### src/rtl/nn_pkg.sv
// ----------------------------------------------------------------------------
// nn_pkg -- state encoding and datapath constants shared by the PU controller.
// Rev 1.0
// ----------------------------------------------------------------------------
`default_nettype none

package nn_pkg;

  localparam int LANES  = 8;
  localparam int DATA_W = 8;

  typedef enum logic [2:0] {
    IDLE  = 3'd0,
    FETCH = 3'd1,
    DRAIN = 3'd2,
    OUT   = 3'd3,
    DONE  = 3'd4
  } state_t;

  // Number of LANES-wide chunks needed to cover a vector of n_lanes elements.
  function automatic int lanes_to_chunks(input int n_lanes);
    return (n_lanes + LANES - 1) / LANES;
  endfunction

endpackage

`default_nettype wire

### src/rtl/addr_gen.sv
// ----------------------------------------------------------------------------
// addr_gen -- neuron/chunk counters with registered x/w/b memory addresses.
// Rev 1.0
// ----------------------------------------------------------------------------
`default_nettype none

module addr_gen
  import nn_pkg::*;
#(
  parameter int CHUNKS = 4,
  parameter int AW     = 8
) (
  input  logic          clk,
  input  logic          rst_n,
  input  logic          i_clear,
  input  logic          i_step,
  input  logic          i_next,
  output logic [AW-1:0] o_x_addr,
  output logic [AW-1:0] o_w_addr,
  output logic [AW-1:0] o_b_addr
);

  localparam logic [AW-1:0] C_CHUNKS = AW'(CHUNKS);

  logic [AW-1:0] r_chunk;
  logic [AW-1:0] r_neuron;
  logic [AW-1:0] r_w_addr;
  logic [AW-1:0] w_chunk_d;
  logic [AW-1:0] w_neuron_d;

  always_comb begin
    w_chunk_d  = r_chunk;
    w_neuron_d = r_neuron;
    if (i_clear) begin
      w_chunk_d  = '0;
      w_neuron_d = '0;
    end else if (i_next) begin
      w_chunk_d  = '0;
      w_neuron_d = r_neuron + AW'(1);
    end else if (i_step) begin
      w_chunk_d  = r_chunk + AW'(1);
    end
  end

  // Weight address is computed from the next counter values so it lines up with x/b.
  always_ff @(posedge clk or negedge rst_n) begin
    if (!rst_n) begin
      r_chunk  <= '0;
      r_neuron <= '0;
      r_w_addr <= '0;
    end else begin
      r_chunk  <= w_chunk_d;
      r_neuron <= w_neuron_d;
      r_w_addr <= w_neuron_d * C_CHUNKS + w_chunk_d;
    end
  end

  assign o_x_addr = r_chunk;
  assign o_w_addr = r_w_addr;
  assign o_b_addr = r_neuron;

endmodule

`default_nettype wire

### src/rtl/pu_controller.sv
// ----------------------------------------------------------------------------
// pu_controller -- sequences chunked weight/input fetches through a PU and
// hands each neuron result to a ready/valid consumer. Optional ReLU on the
// captured result when PU_CTRL_RELU_EN is defined. Rev 1.0
// ----------------------------------------------------------------------------
`default_nettype none

module pu_controller
  import nn_pkg::*;
#(
  parameter int CHUNKS  = 4,
  parameter int NEURONS = 8,
  parameter int AW      = 8
) (
  input  logic              clk,
  input  logic              rst_n,
  input  logic              i_start,
  output logic              o_busy,
  output logic              o_done,
  output logic [AW-1:0]     o_x_addr,
  output logic [AW-1:0]     o_w_addr,
  output logic [AW-1:0]     o_b_addr,
  output logic              o_pu_isfirst,
  input  logic [DATA_W-1:0] i_pu_out,
  output logic [DATA_W-1:0] o_res_data,
  output logic [AW-1:0]     o_res_idx,
  output logic              o_res_valid,
  input  logic              i_res_ready
);

  localparam logic [AW-1:0] C_LAST_CHUNK  = AW'(CHUNKS - 1);
  localparam logic [AW-1:0] C_LAST_NEURON = AW'(NEURONS - 1);
  localparam bit            C_MULTI_CHUNK = (CHUNKS > 1);

  state_t            r_state;
  logic              r_last;
  logic              w_clear;
  logic              w_step;
  logic              w_next;
  logic              w_accept;
  logic              w_chunk_last;
  logic              w_neuron_last;
  logic [DATA_W-1:0] w_res;

  assign w_chunk_last  = (o_x_addr == C_LAST_CHUNK);
  assign w_neuron_last = (o_b_addr == C_LAST_NEURON);
  assign w_accept      = (r_state == OUT) && i_res_ready;
  assign w_clear       = (r_state == IDLE) && i_start;
  // The handshake cycle already presents chunk 0 of the next neuron, so it advances to chunk 1.
  assign w_step        = ((r_state == FETCH) && !w_chunk_last) ||
                         (w_accept && !r_last && C_MULTI_CHUNK);
  // Chunk 0 of the next neuron is preloaded while the result waits in OUT.
  assign w_next        = (r_state == DRAIN) && !w_neuron_last;

`ifdef PU_CTRL_RELU_EN
  assign w_res = i_pu_out[DATA_W-1] ? '0 : i_pu_out;
`else
  assign w_res = i_pu_out;
`endif

  addr_gen #(
    .CHUNKS (CHUNKS),
    .AW     (AW)
  ) u_addr_gen (
    .clk      (clk),
    .rst_n    (rst_n),
    .i_clear  (w_clear),
    .i_step   (w_step),
    .i_next   (w_next),
    .o_x_addr (o_x_addr),
    .o_w_addr (o_w_addr),
    .o_b_addr (o_b_addr)
  );

  always_ff @(posedge clk or negedge rst_n) begin
    if (!rst_n) begin
      r_state      <= IDLE;
      r_last       <= 1'b0;
      o_busy       <= 1'b0;
      o_done       <= 1'b0;
      o_res_valid  <= 1'b0;
      o_pu_isfirst <= 1'b0;
      o_res_data   <= '0;
      o_res_idx    <= '0;
    end else begin
      o_done       <= 1'b0;
      o_pu_isfirst <= 1'b0;
      case (r_state)
        IDLE: begin
          if (i_start) begin
            r_state <= FETCH;
            o_busy  <= 1'b1;
          end
        end
        FETCH: begin
          o_pu_isfirst <= (o_x_addr == '0);
          if (w_chunk_last) r_state <= DRAIN;
        end
        DRAIN: begin
          o_res_data  <= w_res;
          o_res_idx   <= o_b_addr;
          o_res_valid <= 1'b1;
          r_last      <= w_neuron_last;
          r_state     <= OUT;
        end
        OUT: begin
          if (i_res_ready) begin
            o_res_valid <= 1'b0;
            if (r_last) begin
              r_state <= DONE;
              o_done  <= 1'b1;
              o_busy  <= 1'b0;
            end else begin
              o_pu_isfirst <= 1'b1;
              r_state      <= C_MULTI_CHUNK ? FETCH : DRAIN;
            end
          end
        end
        DONE: r_state <= IDLE;
        default: r_state <= IDLE;
      endcase
    end
  end

endmodule

`default_nettype wire

### config.mk
export PLATFORM = ihp-sg13g2
export DESIGN_NAME = pu_controller
export DESIGN_NICKNAME = d
export VERILOG_FILES = /design/src/rtl/nn_pkg.sv /design/src/rtl/addr_gen.sv /design/src/rtl/pu_controller.sv
export SDC_FILE = /design/constraint.sdc
export NUM_CORES = 1
export LEC_CHECK = 0
export ABC_AREA = 1
export BUFFER_PORTS_ARGS = -buffer_cell sg13g2_buf_2
export CORE_MARGIN = 20
export CORE_UTILIZATION = 55
export CTS_BUF_LIST = sg13g2_buf_8
export CTS_CLUSTER_DIAMETER = 120
export CTS_CLUSTER_SIZE = 8
export DETAILED_ROUTE_END_ITERATION = 8
export PLACE_DENSITY = 0.83
export SLEW_MARGIN = 40
export SYNTH_ARGS = -nofsm -noshare
export SYNTH_HDL_FRONTEND = slang
export SYNTH_SLANG_ARGS = --single-unit
export TNS_END_PERCENT = 30
### constraint.sdc
create_clock -name clk -period 1.68 [get_ports clk]
set_input_delay 0.168 -clock clk [delete_from_list [all_inputs] [get_ports clk]]
set_output_delay 0.168 -clock clk [all_outputs]
set_load 0.05 [all_outputs]
# Word level (Yosys, flattened, before mapping)
# Cells that the tools add are included.
[op_classes]
addsub = 3
eq_ne = 9
mux = 22
reduce_logical = 17
[op_table]
columns = ["op", "count"]
rows = [
  ["8-bit 2-to-1 mux", 5],
  ["8-bit by 1-bit adder with 8-bit output (second input constant)", 2],
  ["3-bit 2-to-1 mux", 4],
  ["3-bit case mux with 4 select lines", 1],
  ["1-bit 2-to-1 mux", 9],
  ["8-bit adder", 1],
  ["8-bit by 2-bit equality test with 1-bit output (second input constant)", 1],
  ["8-bit by 3-bit equality test with 1-bit output (second input constant)", 1],
  ["8-bit zero test", 1],
  ["2-bit inequality test (second input constant)", 4],
  ["3-bit by 2-bit equality test with 1-bit output (second input constant)", 2],
  ["1-bit case mux with 2 select lines", 3],
  ["2-bit nonzero test", 3],
  ["1-bit logical AND", 5],
  ["4-bit AND reduction", 1],
  ["3-bit by 1-bit equality test with 1-bit output (second input constant)", 1],
  ["1-bit zero test", 3],
  ["3-bit zero test", 1],
  ["3-bit AND reduction", 1],
  ["2-bit AND reduction", 1],
  ["1-bit logical OR", 1],
]
[totals]
ff_bits = 48
in_bits = 12
out_inout_bits = 44
word_cells = 63

# Logic depth before layout (Yosys ltp)
# Gate-level depths: netlist of the first run.
[logic_depth]
ltp_word = 8
ltp_mapped = 19
ltp_nobuf = 19

# Cells and area by module
# Synthesis of the first run repeated with hierarchy kept, for this count alone.
[unflattened]
cells_unflattened = 214
hier_area_um2 = 3879.2
[by_module_without_submodules]
columns = ["module", "instances", "cells_each", "area_each_um2", "seq_area_each_um2"]
rows = [
  ["addr_gen", 1, 118, 1963.2, 1077.8],
  ["pu_controller", 1, 96, 1916.0, 1175.7],
]

# Least setup slack after synthesis of the first run
# No wires, ideal clock.
[synth_path]
path_kind = "reg2reg"
startpoint = "register u_addr_gen.r_neuron[1], in the netlist u_addr_gen.o_b_addr[1]"
endpoint = "register u_addr_gen.r_w_addr[7], in the netlist u_addr_gen.o_w_addr[7]"
setup_time_ns = 0.118
arrival_time_ns = 1.566
setup_slack_ns = -0.004
path_stages_with_launch = 19
period_less_slack_ns = 1.684
path_cell_list = "dfrbpq_1 > nand2_2 > nor2_2 > nand4_1 > nand2_2 > inv_4 > nor2_2 > nand2_1 > nor2_2 > nand2_2 > o21ai_1 > nand2_1 > nand2_2 > nand2_2 > nand2_2 > nand2_2 > nand2_1 > nand2_1 > nand2_1"
[synth_via]
elab_chain_cells = 6
elab_cells_between_ends = 9
[synth_lines]
columns = ["element", "line_no", "rtl"]
rows = [
  ["from (decl)", "addr_gen.sv:26", "logic [AW-1:0] r_neuron;"],
  ["from (signal assigned)", "addr_gen.sv:53", "r_neuron <= w_neuron_d;"],
  ["8-bit by 3-bit equality test with 1-bit output", "pu_controller.sv:46", "assign w_neuron_last = (o_b_addr == C_LAST_NEURON);"],
  ["1-bit zero test", "pu_controller.sv:53", "assign w_next = (r_state == DRAIN) && !w_neuron_last;"],
  ["1-bit logical AND", "pu_controller.sv:53", ""],
  ["8-bit 2-to-1 mux", "addr_gen.sv:37", "end else if (i_next) begin"],
  ["8-bit 2-to-1 mux", "addr_gen.sv:34", "if (i_clear) begin"],
  ["via u_addr_gen.w_chunk_d[2]", "addr_gen.sv:28", "logic [AW-1:0] w_chunk_d;"],
  ["8-bit adder", "addr_gen.sv:54", "r_w_addr <= w_neuron_d * C_CHUNKS + w_chunk_d;"],
  ["to (signal assigned)", "addr_gen.sv:54", ""],
  ["to (decl)", "addr_gen.sv:27", "logic [AW-1:0] r_w_addr;"],
]
# The timed path passes the listed nets, and every way through them passes these cells. The select of a mux whose other input is x is not followed.
# A chain may end at the register's enable or synchronous reset.

# Worst setup path in the final report of the first run
[layout_path]
startpoint = "register r_state[2]"
endpoint = "register u_addr_gen.r_w_addr[7], in the netlist u_addr_gen.o_w_addr[7]"
[layout_via]
elab_chain_cells = 8
elab_cells_between_ends = 16
[layout_lines]
columns = ["element", "line_no", "rtl"]
rows = [
  ["from (decl)", "pu_controller.sv:35", "state_t r_state;"],
  ["from (signal assigned)", "pu_controller.sv:115", "r_state <= C_MULTI_CHUNK ? FETCH : DRAIN;"],
  ["3-bit by 2-bit equality test with 1-bit output", "pu_controller.sv:47", "assign w_accept = (r_state == OUT) && i_res_ready;"],
  ["1-bit logical AND", "pu_controller.sv:47", ""],
  ["1-bit logical AND", "pu_controller.sv:51", "(w_accept && !r_last && C_MULTI_CHUNK);"],
  ["1-bit logical OR", "pu_controller.sv:50", "assign w_step = ((r_state == FETCH) && !w_chunk_last) ||"],
  ["8-bit 2-to-1 mux", "addr_gen.sv:40", "end else if (i_step) begin"],
  ["8-bit 2-to-1 mux", "addr_gen.sv:37", ""],
  ["8-bit 2-to-1 mux", "addr_gen.sv:34", ""],
  ["8-bit adder (*)", "addr_gen.sv:54", ""],
]
# Mark *: on every way between the ends. The rest lies on a longest branch, timed or not. The select of a mux whose other input is x is not followed.

==> impl_metrics.env, run 1 <==
export IMPL_min_period_ns=1.69
export IMPL_grt_use_total_pct=6.72
export IMPL_dr_pass1_iters=4
export IMPL_syn_num_nets=248
export IMPL_htree_levels=3
export IMPL_synth_area_um2=3930
export IMPL_antenna_cells=0
export IMPL_design_area_um2=5020
export IMPL_grt_pass1_vias=1865
export IMPL_synthMuxAreaShare_pct=4.16
export IMPL_die_w_um=124
export IMPL_path_delay_family="simple AND/OR/NAND/NOR gates"
export IMPL_synthXorXnorAreaFrac_pct=3.33
export IMPL_p_leak_uw=0.138
export IMPL_slew_violations=0
export IMPL_final_common_cell="buf_2"
export IMPL_max_slew_margin_pct=89.2
export IMPL_dpl_cell_area_um2=4570
export IMPL_die_area_um2=15500
export IMPL_critPathMaxStageDelay_ns=0.19
export IMPL_crit_fanout=4
export IMPL_drv_cap=0
export IMPL_cts_tree="built"
export IMPL_die_y_um=124
export IMPL_drive_above_1_share_pct=29.8
export IMPL_clk_path_buf_depth=2
export IMPL_grt_max_degree=9
export IMPL_rr_worst_depth=16
export IMPL_status="complete, but fails checks"
export IMPL_whs_ns=0.184
export IMPL_clock_skew_final_ns=0.00501
export IMPL_worstHoldPathCells=2
export IMPL_syn_instance_count=236
export IMPL_min_to="o_res_data[0]"
export IMPL_path_class="reg2reg"
export IMPL_drv_fanout=0
export IMPL_ys_ff_latch=46
export IMPL_power_density_nw_per_um2=899
export IMPL_drt_iter0_markers=75
export IMPL_core_um2=6670
export IMPL_vdd_drop_max_mv=4.89
export IMPL_globalplace_congestion=0.507
export IMPL_path_cells="nand2b_2, nor2_2, nand3_1, nand2_2, nand4_1, buf_2, nor2_2, inv_2, nor2_2, nand2_2, nand2_1, nand3_1, o21ai_1, inv_1, nand2_2, nand2_1"
export IMPL_synth_cell_type_count=26
export IMPL_finalCritPeriodShare_pct=101
export IMPL_root_buffer="buf_8"
export IMPL_yosysSeqAreaShare_pct=57.4
export IMPL_nFillCells=293
export IMPL_cp_end_kind="flop"
export IMPL_crit_buf_inv=3
export IMPL_vias_per_cell=5.27
export IMPL_grt_pass1_wl_mm=11.4
export IMPL_row_count=21
export IMPL_antenna_found_initial=0
export IMPL_syn_area_per_cell_um2=16.6
export IMPL_setup_viol=1
export IMPL_yosysWarnings=1
export IMPL_dp_slack_ns=-0.0973
export IMPL_cts_sinks=46
export IMPL_io_pins=56
export IMPL_cp_required_ns=1.74
export IMPL_holdCritStartpoint="i_pu_out[0]"
export IMPL_start_util_pct=58.9
export IMPL_synth_comb_area_leader="simple AND/OR/NAND/NOR gates"
export IMPL_critPathSlowestCell="dfrbpq_2"
export IMPL_drt_total_wl_mm=7.52
export IMPL_rsz0062_at_grt="yes"
export IMPL_reg2reg_from="r_state[2]"
export IMPL_clkTransAtPathRegs_ns=0.03
export IMPL_crit_path_start_kind="flop"
export IMPL_ant_nets=0
export IMPL_tightest_slew_ns=0.272
export IMPL_drc=0
export IMPL_layout_common_cells="57 x buf_2, 45 x inv_1, 44 x dfrbpq_1, 44 x buf_1, 26 x nand2_1"
export IMPL_rr_endpoint="u_addr_gen.o_w_addr[7]"
export IMPL_max_freq_ghz=0.592
export IMPL_nets=356
export IMPL_hold_buffers=0
export IMPL_clock_latency_ns=0.18
export IMPL_violations="negative setup slack"
export IMPL_critPathArrivalTime_ns=1.75
export IMPL_wl_per_cell_um=21.5
export IMPL_power_uw=4520
export IMPL_hold_violations=0
export IMPL_regToRegSetupSlack_ns=-0.009
export IMPL_area_growth_synth_to_final_pct=28.0
export IMPL_place_port_buffers=55
export IMPL_final_core_util_pct=75.3
export IMPL_min_path_type="in2reg"
export IMPL_tap_cells=0
export IMPL_yosys_area_share_simple_pct=21.5
export IMPL_numCtsBuffers=9
export IMPL_gr_total_overflow=0
export IMPL_hpwl_mm=5.67
export IMPL_synth_compound_area_share_pct=6.61
export IMPL_vias=1839
export IMPL_worst_slack_ns=-0.00909
-- timing repair --
action                                  4_1_cts  5_1_grt
pin swaps                                     6       12
cloned                                        0        0
setup buffers                                 7       15
resized for setup                             0       10
endpoints found under the setup margin        2        4
hold endpoints to repair                      0        0
-- flip-flops by register name, indices dropped and copies added, names as in the netlist --
name / flops
o_res_data: 8
o_res_idx: 8
u_addr_gen.o_b_addr: 8
u_addr_gen.o_x_addr: 8
u_addr_gen.o_w_addr: 6
r_state: 3
o_busy: 1
o_done: 1
o_pu_isfirst: 1
o_res_valid: 1
r_last: 1
-- kinds of logic after synthesis --
family | Yosys count
DFF | 46
buffers and inverters | 47
and+or+nand+nor | 98
AOI/OAI and AO/OA | 27
xor gates and xnor gates | 9
muxes | 9
-- metrics by stage --
step / setup TNS [ns] / std cells
global placement: 0 / 311
finish: -0.00909 / 349
detailed placement: -0.116 / 311
floorplan: 0 / 236
CTS: 0 / 334
global route: -0.212 / 349
-- layer usage --
metal | GRT usage [%] | vias to the layer above | wire, um
Metal1 | - | 994 | -
Metal2 | 17.0 | 792 | 3970
Metal3 | 10.7 | 53 | 3300
Metal4 | 0 | 0 | 251
Metal5 | 0 | - | 0
-- cell usage after synthesis --
master,count,area [um^2]
dfrbpq_1,46,2250
inv_1,38,207
nand2_1,32,232
nor2_1,25,181
a21oi_1,16,145
nand3_1,10,90.7
mux2_1,9,163
nor2_2,9,98.0
nand2_2,8,87.1
o21ai_1,8,72.6
xnor2_1,5,72.6
buf_1,4,29.0
inv_2,4,29.0
xor2_1,4,58.1
nand4_1,3,32.7
nor2b_1,3,27.2
a21oi_2,2,29.0
nand2b_1,2,18.1
a21o_1,1,12.7
inv_4,1,10.9
nand2b_2,1,14.5
nand3b_1,1,12.7
nor2b_2,1,12.7
nor3_1,1,9.07
nor3_2,1,16.3
nor4_1,1,10.9
-- worst register-to-register path: cells and delay by family, from the launching register on --
family,cells,stage delay [ns]
and+or+nand+nor,12,1.00
AOI/OAI and AO/OA,1,0.17
buffers and inverters,3,0.22
DFF,1,0.19
-- final cells by class --
type                    count  area (um^2)  area share [%]
repair buffers            101          836            16.6
multi-input cells         143         1430            28.5
clock buffers               9          212            4.23
flip-flops and latches     46         2260            44.9
inverters                  43          247            4.91
clock inverters             7         38.1           0.758
-- power by group --
group | internal (uW) | total [uW] | switching, uW
Sequential | 2000 | 2140 | 132
Combinational | 570 | 1690 | 1120
Clock | 406 | 690 | 284
-- worst max-delay path by stage --
stage                                       from                     end  cells past startpoint
after floorplan           u_addr_gen.o_b_addr[0]  u_addr_gen.o_w_addr[7]                     18
after global placement                r_state[2]  u_addr_gen.o_w_addr[7]                     14
after detailed placement              r_state[2]  u_addr_gen.o_w_addr[7]                     14
after CTS                             r_state[2]  u_addr_gen.o_w_addr[7]                     15
after global routing                  r_state[0]  u_addr_gen.o_w_addr[7]                     18
final                                 r_state[2]  u_addr_gen.o_w_addr[7]                     16
Power figures use the tool's default switching activity.
==> run 2: changes to the inputs <==
--- a/config.mk
+++ b/config.mk
@@ -8,12 +8,11 @@
 export ABC_AREA = 1
 export BUFFER_PORTS_ARGS = -buffer_cell sg13g2_buf_2
 export CORE_MARGIN = 20
-export CORE_UTILIZATION = 55
-export CTS_BUF_LIST = sg13g2_buf_8
+export CORE_UTILIZATION = 54
 export CTS_CLUSTER_DIAMETER = 120
 export CTS_CLUSTER_SIZE = 8
 export DETAILED_ROUTE_END_ITERATION = 8
-export PLACE_DENSITY = 0.83
+export PLACE_DENSITY = 0.82
 export SLEW_MARGIN = 40
 export SYNTH_ARGS = -nofsm -noshare
 export SYNTH_HDL_FRONTEND = slang
==> run 2 against run 1 <==
The flow still finishes with violations (negative setup slack). Fmax decreased by 0.71%. Die area increased by 1.3%. Worst setup slack got worse by 0.012 ns. Sequential share of layout area increased by 0.79 points. Utilization decreased by 2.0 points. Critical path type unchanged. Via count increased by 0.11%. Power decreased by 4.5%. Highest routed layer unchanged. Sequential cell count unchanged. Sequential power about the same. Clock power decreased by 30%. First-iteration DRC count increased by 25%. Clock-buffer cell count increased by 5.
==> impl_metrics.env, run 2 (synthesized netlist as in run 1, its figures left out) <==
export IMPL_die_y_um=125
export IMPL_root_buffer="buf_4"
export IMPL_crit_path_start_kind="flop"
export IMPL_tap_cells=0
export IMPL_layout_common_cells="60 x buf_2, 41 x buf_1, 41 x dfrbpq_1, 38 x inv_1, 27 x nand2_1"
export IMPL_cp_end_kind="flop"
export IMPL_critPathArrivalTime_ns=1.81
export IMPL_clock_skew_final_ns=0.00603
export IMPL_min_period_ns=1.70
export IMPL_area_growth_synth_to_final_pct=26.1
export IMPL_nFillCells=310
export IMPL_io_pins=56
export IMPL_dp_slack_ns=-0.0874
export IMPL_dr_pass1_iters=4
export IMPL_max_freq_ghz=0.588
export IMPL_sw_frac_of_total_pct=35.1
export IMPL_path_class="reg2reg"
export IMPL_cp_required_ns=1.79
export IMPL_antenna_found_initial=0
export IMPL_core_um2=6740
export IMPL_antenna_cells=0
export IMPL_die_w_um=125
export IMPL_ant_nets=0
export IMPL_min_path_type="in2reg"
export IMPL_power_frac_comb_pct=39.3
export IMPL_grt_use_total_pct=6.64
export IMPL_globalplace_congestion=0.518
export IMPL_nets=352
export IMPL_hold_violations=0
export IMPL_finalCritPeriodShare_pct=101
export IMPL_vdd_drop_max_mv=4.76
export IMPL_p_switching_uw=1510
export IMPL_rsz0062_at_grt="yes"
export IMPL_drt_total_wl_mm=7.68
export IMPL_seq_power_share_pct=49.6
export IMPL_slew_violations=0
export IMPL_die_area_um2=15700
export IMPL_violations="negative setup slack"
export IMPL_final_common_cell="buf_2"
export IMPL_drt_iter0_markers=94
export IMPL_setup_viol=1
export IMPL_gr_usage_metal2_pct=16.1
export IMPL_cts_sinks=46
export IMPL_start_util_pct=58.2
export IMPL_worst_slack_ns=-0.0213
export IMPL_hold_buffers=0
export IMPL_grt_max_degree=9
export IMPL_power_density_nw_per_um2=872
export IMPL_max_slew_margin_pct=88.5
export IMPL_numCtsBuffers=9
export IMPL_grt_pass1_wl_mm=11.5
export IMPL_crit_fanout=3
export IMPL_place_port_buffers=55
export IMPL_cellInternalPower_uw=2800
export IMPL_tightest_slew_ns=0.287
export IMPL_drv_cap=0
export IMPL_row_count=21
export IMPL_whs_ns=0.132
export IMPL_p_leak_uw=0.144
export IMPL_wl_per_cell_um=22.3
export IMPL_grt_busiest_layer="Metal2"
export IMPL_drv_fanout=0
export IMPL_drive_above_1_share_pct=33.0
export IMPL_gr_total_overflow=0
export IMPL_vias_per_cell=5.34
export IMPL_grt_use_metal4_pct=0
export IMPL_clk_path_buf_depth=2
export IMPL_cts_tree="built"
export IMPL_clkPwrFrac_pct=11.1
export IMPL_clkTransAtPathRegs_ns=0.05
export IMPL_hpwl_mm=5.89
export IMPL_htree_levels=3
export IMPL_vias=1841
export IMPL_drc=0
export IMPL_status="complete, but fails checks"
export IMPL_use_metal3_pct=11.1
export IMPL_grt_pass1_vias=1838
export IMPL_clock_latency_ns=0.23
==> run 2: final timing paths <==
path,slack [ns],cells after the start,to,startpoint
max,-0.02,17,u_addr_gen.o_w_addr[7],r_state[0]
max reg2reg,-0.02,17,u_addr_gen.o_w_addr[7],r_state[0]
min in group asynchronous,0.19,1,o_res_data[4],rst_n
min reg2reg,0.31,2,o_res_valid,o_res_valid
max in group asynchronous,1.01,3,u_addr_gen.o_x_addr[3],rst_n
min,0.13,2,o_res_data[0],i_pu_out[0]
==> run 2: metal layers <==
layer	part of all wire, %	routed length, um
Metal3	45	3460
Metal5	0	0
Metal2	53	4050
Metal4	2.3	176
==> run 2: final cells by class <==
| type | instances | area [um^2] | area share (%) |
|---|---|---|---|
| Clock buffer | 14 | 167 | 3.37 |
| Timing Repair Buffer | 97 | 820 | 16.6 |
| Inverter | 43 | 250 | 5.06 |
| Clock inverter | 2 | 10.9 | 0.220 |
| Sequential cell | 46 | 2260 | 45.7 |
| Multi-Input combinational cell | 143 | 1440 | 29.1 |
==> run 2: stage by stage <==
stage / area (um^2) / TNS [ns] / total power [uW] / instances / utilization (%)
5_1_grt: 4950 / -0.434 / 4510 / 345 / 73.4
4_1_cts: 4750 / 0 / 4240 / 327 / 70.5
6_report: 4950 / -0.0213 / 4320 / 345 / 73.4
3_3_place_gp: 4550 / 0 / 3710 / 307 / 67.4
3_5_place_dp: 4550 / -0.0874 / 3740 / 307 / 67.4
2_1_floorplan: 3930 / 0 / 3260 / 236 / -
==> run 2: worst max-delay path, stage by stage, from the launching register on <==
cell and delay, ns:
dfrbpq_1 0.22, inv_1 0.09, nor3_2 0.13, nand2_2 0.10, nand2_2 0.05, nand4_1 0.15
nor2_2 0.09, inv_2 0.05, nor2_2 0.10, inv_2 0.05, nand3_1 0.06, xnor2_1 0.17
nand2_2 0.09, nand2_2 0.05, nand2_2 0.05, nand2_1 0.04, nand2_1 0.05, nand2_1 0.04
==> run 2: repair_timing <==
item / 4_1_cts / 5_1_grt
pin swaps: 3 / 14
setup endpoints to repair: 1 / 4
resized for setup: 0 / 18
cloned: 0 / 0
setup buffers: 4 / 18
==> run 2: power by group through the flow <==
stage	logic [uW]	clock network (uW)	registers (uW)
after floorplan	618	0	2640
after global placement	1570	0	2140
after detailed placement	1600	0	2150
after CTS	1620	488	2130
after global routing	1820	530	2160
final	1700	480	2140
